<file path="config.mk">
export PLATFORM = ihp-sg13g2
export DESIGN_NAME = fib_term_buffer
export DESIGN_NICKNAME = d
export VERILOG_FILES = /design/src/rtl/fib_pkg.sv /design/src/rtl/fib_sync_fifo.sv /design/src/rtl/fib_term_buffer.sv
export SDC_FILE = /design/constraint.sdc
export NUM_CORES = 1
export LEC_CHECK = 0
export BUFFER_PORTS_ARGS = -buffer_cell sg13g2_buf_4
export CAP_MARGIN = 40
export CORE_MARGIN = 22
export CORE_UTILIZATION = 45
export DETAILED_ROUTE_END_ITERATION = 16
export PLACE_DENSITY_LB_ADDON = 0.2
export SLEW_MARGIN = 20
export SYNTH_ARGS = -nofsm -noshare
export SYNTH_HDL_FRONTEND = slang
export SYNTH_SLANG_ARGS = --single-unit
</file>
<file path="constraint.sdc">
create_clock -name clk -period 2.7 [get_ports clk]
set_input_delay 0.405 -clock clk [delete_from_list [all_inputs] [get_ports clk]]
set_output_delay 0.405 -clock clk [all_outputs]
set_load 0.005 [all_outputs]
</file>
<file path="src/rtl/fib_pkg.sv">
// Shared types and defaults for the Fibonacci term buffer.
// Optional recurrence checker is enabled by defining FIB_RECUR_CHECK_EN.
package fib_pkg;

  typedef enum logic [1:0] {
    S_WAIT0 = 2'd0,
    S_WAIT1 = 2'd1,
    S_RUN   = 2'd2,
    S_HALT  = 2'd3
  } fib_state_t;

  localparam int unsigned FIB_WIDTH = 10;
  localparam int unsigned FIB_DEPTH = 8;
  localparam int unsigned FIB_IDX_W = 8;
  localparam int unsigned DROP_W    = 8;

  function automatic logic [DROP_W-1:0] drop_sat_inc(input logic [DROP_W-1:0] v);
    return (v == {DROP_W{1'b1}}) ? v : v + 1'b1;
  endfunction

endpackage

</file>
<file path="src/rtl/fib_sync_fifo.sv">
// Synchronous FIFO with a registered head entry; occupancy count separates full from empty.
module fib_sync_fifo #(
  parameter int unsigned DATA_W = 18,
  parameter int unsigned DEPTH  = 8
) (
  input  logic              clk_i,
  input  logic              rst_ni,
  input  logic              clr_i,
  input  logic              push_i,
  input  logic [DATA_W-1:0] data_i,
  input  logic              pop_i,
  output logic              full_o,
  output logic              valid_o,
  output logic [DATA_W-1:0] data_o
);

  localparam int unsigned PtrW = (DEPTH > 1) ? $clog2(DEPTH) : 1;
  localparam int unsigned CntW = PtrW + 1;

  logic [DATA_W-1:0] mem_q [DEPTH];
  logic [PtrW-1:0]   rd_ptr_q, rd_ptr_d, wr_ptr_q, wr_ptr_d, rd_nxt;
  logic [CntW-1:0]   cnt_q, cnt_d;
  logic [DATA_W-1:0] head_q, head_d;
  logic              valid_q, valid_d;
  logic              do_push, do_pop;

  assign full_o  = (cnt_q == CntW'(DEPTH));
  assign valid_o = valid_q;
  assign data_o  = head_q;
  assign rd_nxt  = rd_ptr_q + 1'b1;

  assign do_pop  = pop_i && valid_q && !clr_i;
  assign do_push = push_i && (!full_o || do_pop) && !clr_i;

  always_comb begin
    rd_ptr_d = rd_ptr_q;
    wr_ptr_d = wr_ptr_q;
    cnt_d    = cnt_q;
    head_d   = head_q;
    valid_d  = valid_q;
    if (clr_i) begin
      rd_ptr_d = '0;
      wr_ptr_d = '0;
      cnt_d    = '0;
      head_d   = '0;
      valid_d  = 1'b0;
    end else begin
      if (do_push) wr_ptr_d = wr_ptr_q + 1'b1;
      if (do_pop)  rd_ptr_d = rd_nxt;
      unique case ({do_push, do_pop})
        2'b10:   cnt_d = cnt_q + 1'b1;
        2'b01:   cnt_d = cnt_q - 1'b1;
        default: cnt_d = cnt_q;
      endcase
      // The head register mirrors mem_q[rd_ptr_q]; refresh it from the next slot
      // or straight from the incoming entry when the FIFO would otherwise be empty.
      if (do_pop) begin
        if (cnt_q > CntW'(1)) begin
          head_d  = mem_q[rd_nxt];
          valid_d = 1'b1;
        end else if (do_push) begin
          head_d  = data_i;
          valid_d = 1'b1;
        end else begin
          valid_d = 1'b0;
        end
      end else if (!valid_q && do_push) begin
        head_d  = data_i;
        valid_d = 1'b1;
      end
    end
  end

  always_ff @(posedge clk_i or negedge rst_ni) begin
    if (!rst_ni) begin
      rd_ptr_q <= '0;
      wr_ptr_q <= '0;
      cnt_q    <= '0;
      head_q   <= '0;
      valid_q  <= 1'b0;
    end else begin
      rd_ptr_q <= rd_ptr_d;
      wr_ptr_q <= wr_ptr_d;
      cnt_q    <= cnt_d;
      head_q   <= head_d;
      valid_q  <= valid_d;
    end
  end

  always_ff @(posedge clk_i) begin
    if (do_push) mem_q[wr_ptr_q] <= data_i;
  end

endmodule

</file>
<file path="src/rtl/fib_term_buffer.sv">
// Buffers Fibonacci terms with ordinals, flags wrap-around and counts FIFO drops.
// Define FIB_RECUR_CHECK_EN to add the p0+p1 recurrence checker driving mismatch.
module fib_term_buffer
  import fib_pkg::*;
#(
  parameter int unsigned WIDTH = FIB_WIDTH,
  parameter int unsigned DEPTH = FIB_DEPTH,
  parameter int unsigned IDX_W = FIB_IDX_W
) (
  input  logic              clk,
  input  logic              rstn,
  input  logic              clr,
  input  logic              in_valid,
  input  logic [WIDTH-1:0]  in_data,
  output logic              out_valid,
  input  logic              out_ready,
  output logic [WIDTH-1:0]  out_data,
  output logic [IDX_W-1:0]  out_index,
  output logic              overflow,
  output logic              mismatch,
  output logic [DROP_W-1:0] drop_cnt
);

  localparam int unsigned EntryW = IDX_W + WIDTH;

  fib_state_t        state_q, state_d;
  logic [WIDTH-1:0]  p0_q, p0_d, p1_q, p1_d;
  logic [IDX_W-1:0]  idx_q, idx_d;
  logic              ovf_q, ovf_d;
  logic [DROP_W-1:0] drop_q, drop_d;
  logic              offer, push, pop, fifo_full, below_p1;
  logic [EntryW-1:0] fifo_head;

  assign below_p1 = (in_data < p1_q);
  assign pop      = out_valid && out_ready && !clr;
  // A full FIFO still takes the term if the head leaves on the same edge.
  assign push     = offer && (!fifo_full || pop);

  always_comb begin
    state_d = state_q;
    p0_d    = p0_q;
    p1_d    = p1_q;
    idx_d   = idx_q;
    ovf_d   = ovf_q;
    drop_d  = drop_q;
    offer   = 1'b0;
    if (clr) begin
      state_d = S_WAIT0;
      p0_d    = '0;
      p1_d    = '0;
      idx_d   = '0;
      ovf_d   = 1'b0;
      drop_d  = '0;
    end else if (in_valid) begin
      unique case (state_q)
        S_WAIT0: begin
          p1_d    = in_data;
          state_d = S_WAIT1;
          offer   = 1'b1;
        end
        S_WAIT1: begin
          p0_d    = p1_q;
          p1_d    = in_data;
          state_d = S_RUN;
          offer   = 1'b1;
        end
        S_RUN: begin
          if (below_p1) begin
            ovf_d   = 1'b1;
            state_d = S_HALT;
          end else begin
            p0_d  = p1_q;
            p1_d  = in_data;
            offer = 1'b1;
          end
        end
        S_HALT: begin
          state_d = S_HALT;
        end
        default: state_d = S_WAIT0;
      endcase
      if (offer) begin
        idx_d = (idx_q == {IDX_W{1'b1}}) ? idx_q : idx_q + 1'b1;
        if (!push) drop_d = drop_sat_inc(drop_q);
      end
    end
  end

  always_ff @(posedge clk or negedge rstn) begin
    if (!rstn) begin
      state_q <= S_WAIT0;
      p0_q    <= '0;
      p1_q    <= '0;
      idx_q   <= '0;
      ovf_q   <= 1'b0;
      drop_q  <= '0;
    end else begin
      state_q <= state_d;
      p0_q    <= p0_d;
      p1_q    <= p1_d;
      idx_q   <= idx_d;
      ovf_q   <= ovf_d;
      drop_q  <= drop_d;
    end
  end

`ifdef FIB_RECUR_CHECK_EN
  logic [WIDTH-1:0] sum_exp;
  logic             mis_q, mis_d;

  assign sum_exp = p0_q + p1_q;

  always_comb begin
    mis_d = mis_q;
    if (clr) begin
      mis_d = 1'b0;
    end else if (in_valid && (state_q == S_RUN) && !below_p1 && (in_data != sum_exp)) begin
      mis_d = 1'b1;
    end
  end

  always_ff @(posedge clk or negedge rstn) begin
    if (!rstn) mis_q <= 1'b0;
    else       mis_q <= mis_d;
  end

  assign mismatch = mis_q;
`else
  // p0 only feeds the recurrence checker; keep it tracked but unconsumed here.
  logic unused_p0;
  assign unused_p0 = ^p0_q;
  assign mismatch  = 1'b0;
`endif

  fib_sync_fifo #(
    .DATA_W(EntryW),
    .DEPTH (DEPTH)
  ) u_fifo (
    .clk_i  (clk),
    .rst_ni (rstn),
    .clr_i  (clr),
    .push_i (push),
    .data_i ({idx_q, in_data}),
    .pop_i  (pop),
    .full_o (fifo_full),
    .valid_o(out_valid),
    .data_o (fifo_head)
  );

  assign {out_index, out_data} = fifo_head;
  assign overflow              = ovf_q;
  assign drop_cnt              = drop_q;

endmodule

</file>
==> metrics.yaml, run 1 <==
utilization_pct: 53.3
finalMaxSlewViolations: 0
synth_cells: 819
grt_pass1_vias: 6818
final_cells: 1043
fmax_ghz: 0.469
nets: 1057
clock_skew_ps: 9.76
synth_cell_type_count: 38
rows: 52
path_clk_slew_ps: 30
post_cts_resized: 0
required_ps: 2880
drt-vias-per-instance: 6.08
clk_path_buf_depth: 3
drv_fanout: 0
synth_largest_area_cell: "dfrbpq_1"
cts_made_buffers: 31
grt_use_total_pct: 6.86
core_area_mm2: 0.0392
overflow: 0
yosysSeqAreaShare_pct: 54.9
p_int_mw: 6.59
hp-class: "in2reg"
max_slew_margin_pct: 82.0
startpoint_type: "register"
hold_slack_ps: 267
synth_top_area_share_pct: 54.9
drt_iter0_markers: 259
postSynthAreaPerCell_um2: 22.0
leakage_nw: 1290
setup_violations: 0
clk_latency_ps: 300
grt_pass1_wl_um: 47600
powerDensity_mw_per_mm2: 378
cts_setup_buffers: 0
area_growth_pct: 15.9
synth_area_mm2: 0.0180
antenna_found_initial: 0
pin_count: 44
cp_slowest_cell: "or4_1"
grt-busiest-layer: "Metal2"
dpl_worst_slack_ps: 274
cts.sinks: 202
rsz0062_at_grt: "no"
place_area_mm2: 0.0195
die_height_um: 244
gp_congestion: 0.470
synthTopCellsByArea: "dfrbpq_1 (55%), mux2_1 (15%), mux4_1 (7.6%), a21oi_1 (3.8%), buf_1 (2.6%)"
drtPass1Iterations: 4
layout_min_cycle_time_ps: 2130
setup.worst_path.class: "reg2reg"
grtUsagemetal3_pct: 10.8
ys_ff_latch: 202
num_vias: 6344
wl_um: 30500
grt_max_degree: 9
drive_gt1_share_pct: 9.01
initial_core_util_pct: 46.0
end_kind: "register"
port_buffers: 42
finalPower_mw: 7.90
die_area_mm2: 0.0596
design_area_mm2: 0.0209
power_switching_mw: 1.31
pwr-share-clk_pct: 32.5
final.setup.tns_ps: 0
ir_drop_uv: 8250
drt.antenna.violating_nets: 0
fin_crit_sh_pct: 79.0
wl_per_cell_um: 29.3
hpwlAfterDp_um: 22600
crit_arrival_ps: 2310
fp.dieW_um: 244
drc: 0
cp_max_fo: 8
use_metal4_pct: 0
cts_root_buffer: "buf_8"
postCtsHoldBufs: 0
p_seq_share_pct: 58.8
comb_power_share_pct: 8.7
status: "finished, final reports clean"
worst_pin_slew_ps: 452
n_tap_cell: 0
yosysWarnings: 1
dp_cells: 1009
grt_use_metal2_pct: 17.4
max_cap_violations: 0
num_antenna_cells: 0
cp_common_cell: "buf_1"
path_cells: "xnor2_1, nand4_1, or4_1, nor2_2, o21ai_1, buf_1, nor4_1, buf_2, buf_1, mux2_1"
p_sw_share_pct: 16.5
hold_viol_final: 0
setup_ws_ps: 567
htreeDepth: 2
max_stage_delay_ps: 270
tritoncts: "built"
[worst paths after layout]
| path | from | to | slack [ps] | cells after the start |
|---|---|---|---|---|
| min in group asynchronous | rstn | drop_cnt[1]$_DFFE_PN0P_ | 310 | 1 |
| max | p1_q[9]$_DFFE_PN0P_ | u_fifo.mem_q[4][1]$_DFFE_PP_ | 570 | 10 |
| max in group asynchronous | rstn | u_fifo.data_o[1]$_DFFE_PN0P_ | 1720 | 4 |
| max reg2reg | p1_q[9]$_DFFE_PN0P_ | u_fifo.mem_q[4][1]$_DFFE_PP_ | 570 | 10 |
| min reg2reg | u_fifo.data_o[1]$_DFFE_PN0P_ | u_fifo.data_o[1]$_DFFE_PN0P_ | 290 | 2 |
| min | clr | u_fifo.data_o[16]$_DFFE_PN0P_ | 270 | 2 |
[area by class of cell]
cell class	instances	area, µm²
clock buffer	34	1430
fill	2024	18300
inverter	27	147
tie	145	1050
sequential	202	9900
multi-input combinational	505	7110
timing repair buffer	130	1270
[per-layer routing]
layer	vias up	wire (µm)	share of wire (%)
Metal1	3381	-	-
Metal2	2910	17100	56
Metal3	51	13200	43
Metal4	2	188	0.62
Metal5	-	5	0.016
[synthesized netlist by cell type (all sizes together)]
cell type  instances
a21o               3
a21oi             77
a221oi             4
a22oi              2
and2               6
and3               1
and4               5
buf               83
dfrbpq           202
inv               27
mux2             150
mux4              36
nand2             46
nand2b            28
nand3             12
nand3b             2
nand4             10
nor2              30
nor2b             13
nor3              18
nor4               4
o21ai             36
or2                3
or3                4
or4                5
tiehi              1
tielo              1
xnor2              7
xor2               3
[flip-flops by register name, summed over array words and instances, names as in the netlist]
| name | flops |
|---|---|
| u_fifo.mem_q | 144 |
| u_fifo.data_o | 18 |
| p1_q | 10 |
| drop_cnt | 8 |
| idx_q | 8 |
| u_fifo.cnt_q | 4 |
| u_fifo.rd_ptr_q | 3 |
| u_fifo.wr_ptr_q | 3 |
| state_q | 2 |
| overflow | 1 |
| u_fifo.valid_o | 1 |
[logic make-up after synthesis]
family	share of synthesized area, %
AO/OA/AOI/OAI	6.37
AND/OR/NAND/NOR	9.54
XOR/XNOR	0.805
multiplexers	22.7
other	0.0805
buffers and inverters	5.65
flip-flops	54.9
[power by group through the flow]
stage	Sequential, mW	Combinational (mW)	Clock [mW]
6_report	4.65	0.689	2.56
3_3_place_gp	4.68	0.680	0
2_1_floorplan	4.62	0.553	0
3_5_place_dp	4.68	0.687	0
5_1_grt	4.67	0.757	2.70
4_1_cts	4.65	0.692	2.59
[critical path, delay by kind of cell, from the launching register on]
kind            cells  cell delay, ps
xor+xnor            1             110
compound gates      1              90
simple gates        4             790
flops               1             220
buf+inv             3             590
mux                 1             210
[cell usage in the layout (no fill, tap or decap), types with 10 or more instances in the layout]
cell / Yosys / routed
buf_1: 64 / 79
nand3_1: 12 / 12
buf_4: 2 / 43
nor2_1: 29 / 29
nor3_1: 13 / 13
nand2_1: 46 / 46
a21oi_1: 76 / 76
nor2b_1: 13 / 13
buf_16: 1 / 29
o21ai_1: 36 / 36
mux2_1: 150 / 150
nand2b_1: 27 / 27
mux4_1: 36 / 36
nand4_1: 10 / 10
inv_1: 27 / 27
tiehi: 1 / 144
dfrbpq_1: 202 / 202
Power figures use the tool's default switching activity.
==> inputs of run 2 (changes only) <==
Settings changed: ABC_AREA set to 1.
Clock period 2.7 ns to 2.05 ns, I/O delays scaled along.
==> run 2 against run 1 <==
- via count up 21%
- final area down 1.7%
- wire length up 8.1%
- total power up 30%
- clock power up 32%
- non-clock buffer count up 42
- first-iteration DRC count up 97%
- highest routed layer is now Metal4
==> metrics.yaml, run 2 <==
wl_metal3_um: 14700
synth_cells: 1031
ir_drop_uv: 29000
num_antenna_cells: 0
hold_slack_ps: 207
dr_wl_metal4_um: 853
setup_ws_ps: 207
clk_path_buf_depth: 3
wl_metal2_um: 17400
postSynthAreaPerCell_um2: 16.7
max_cap_violations: 0
place_area_mm2: 0.0191
area_growth_pct: 19.3
top_register: "u_fifo.mem_q"
drt.antenna.violating_nets: 0
die_area_mm2: 0.0575
htreeDepth: 2
yosysMostFrequentCell: "nand2_1"
grt_pass1_vias: 7862
netlist_top_cells_count: "nand2_1 (247), o21ai_1 (214), dfrbpq_1 (202)"
final.setup.tns_ps: 0
crit_arrival_ps: 2020
synth_largest_area_cell: "dfrbpq_1"
core_area_mm2: 0.0377
layout_min_cycle_time_ps: 1840
hp-class: "in2async"
cts.sinks: 202
drive_gt1_share_pct: 11.2
hpwlAfterDp_um: 25000
postCtsHoldBufs: 0
port_buffers: 42
cp_max_fo: 8
finalPower_mw: 10.2
drt-vias-per-instance: 5.84
cts_root_buffer: "buf_8"
die_height_um: 240
setup.worst_path.class: "reg2reg"
grt_max_degree: 9
max_stage_delay_ps: 180
drc: 0
cts_made_buffers: 31
synthTopCellsByArea: "dfrbpq_1 (57%), o21ai_1 (11%), nand2_1 (10%), nand3_1 (2.7%), buf_4 (2.6%)"
grtUsagemetal3_pct: 12.3
worst_pin_slew_ps: 410
cp_slowest_cell: "dfrbpq_1"
synth_cell_type_count: 34
end_kind: "register"
grt_use_metal2_pct: 18.7
antenna_found_initial: 0
gp_congestion: 0.488
use_metal4_pct: 0
wl_um: 33000
design_area_mm2: 0.0206
grt_pass1_wl_um: 51900
ys_ff_latch: 202
fp.dieW_um: 240
dpl_worst_slack_ps: -48.3
required_ps: 2230
rows: 51
fin_crit_sh_pct: 89.9
setup_violations: 0
initial_core_util_pct: 45.8
clk_latency_ps: 300
synth_top_area_share_pct: 57.4
grt-busiest-layer: "Metal2"
pin_count: 44
leakage_nw: 1180
clock_skew_ps: 6.51
powerDensity_mw_per_mm2: 498
synth_area_mm2: 0.0172
largest_reg_flops: 144
startpoint_type: "register"
yosysSeqAreaShare_pct: 57.4
drt_iter0_markers: 511
n_tap_cell: 0
cp_common_cell: "nand2_2"
dp_cells: 1274
finalMaxSlewViolations: 0
drtPass1Iterations: 5
drv_fanout: 0
path_clk_slew_ps: 30
num_vias: 7653
tritoncts: "built"
grt_use_total_pct: 7.59
nets: 1324
wl_per_cell_um: 25.2
synth_ff_type: "dfrbpq_1"
fmax_ghz: 0.543
overflow: 0
yosysWarnings: 1
status: "finished, final reports clean"
final_common_cell: "nand2_1"
final_cells: 1310
utilization_pct: 54.6
path_cells: "inv_1, nand2_1, o21ai_1, nor2_1, nand2_2, nand2_2, nand2_1, nand2_2, nand2_2, nand2_2, nand2_2, nand2_2, nand2_1, nand3_1, buf_2, buf_1, nand4_1, nand2_1, buf_4, buf_4, mux2_1"
hold_viol_final: 0
final_cell_mix: "nand2_1 (247), o21ai_1 (214), dfrbpq_1 (202)"
max_slew_margin_pct: 83.6
-- run 2: changes by cell type in the layout (fill, tap and decap cells not counted), moves of 17 or more --
| cell | before | now |
|---|---|---|
| inv_1 | 27 | 46 |
| a22oi_1 | 2 | 40 |
| nand2_1 | 46 | 247 |
| mux4_1 | 36 | 0 |
| a21oi_1 | 76 | 15 |
| nand2_2 | 0 | 17 |
| mux2_1 | 150 | 11 |
| o21ai_1 | 36 | 214 |
| nand3_1 | 12 | 52 |
-- run 2: path summary, 6_finish.rpt --
kind / start / slack (ps) / endpoint / cells past startpoint
worst min-delay path: rstn / 210 / p1_q[0]$_DFFE_PN0P_ / 1
worst min register to register: u_fifo.mem_q[3][2]$_DFFE_PP_ / 290 / u_fifo.mem_q[3][2]$_DFFE_PP_ / 2
max in group asynchronous: rstn / 1260 / idx_q[2]$_DFFE_PN0P_ / 4
worst max register to register: p1_q[4]$_DFFE_PN0P_ / 210 / u_fifo.data_o[7]$_DFFE_PN0P_ / 21
worst max-delay path: p1_q[4]$_DFFE_PN0P_ / 210 / u_fifo.data_o[7]$_DFFE_PN0P_ / 21
min in group clk: in_data[3] / 220 / p1_q[3]$_DFFE_PN0P_ / 3
-- run 2: layer usage --
layer / vias to the layer above / share of wire [%]
Metal3: 147 / 45
Metal5: - / 0
Metal1: 4038 / -
Metal2: 3468 / 53
Metal4: 0 / 2.6
-- run 2: kinds of logic after synthesis --
| group | share of synthesized area, % |
|---|---|
| AO/OA/AOI/OAI | 15.0 |
| XOR/XNOR | 0.0842 |
| buffers and inverters | 7.05 |
| flip-flops | 57.4 |
| multiplexers | 1.16 |
| other | 0.0842 |
| AND/OR/NAND/NOR | 19.2 |
-- run 2: what timing repair did --
action / in CTS / in global routing
setup buffers: 0 / 2
setup endpoints to repair: 0 / 36
resized for setup: 0 / 1
-- run 2: worst max-delay path: cells and delay by family (launching register included) --
family | cells | cell delay (ps)
flops | 1 | 180
mux | 1 | 170
compound gates | 1 | 50
simple gates | 14 | 850
buf+inv | 5 | 490
-- run 2: layout make-up --
type	instances	area (µm²)
fillers	2069	17100
tie cells	145	1050
clock buffers	34	1430
flip-flops and latches	202	9900
multi-input cells	699	6110
inverters	58	345
repair buffers	172	1720
-- run 2: where the power goes --
group | internal (mW) | switching [mW]
clock network | 2.22 | 1.16
registers | 5.80 | 0.134
logic | 0.346 | 0.579
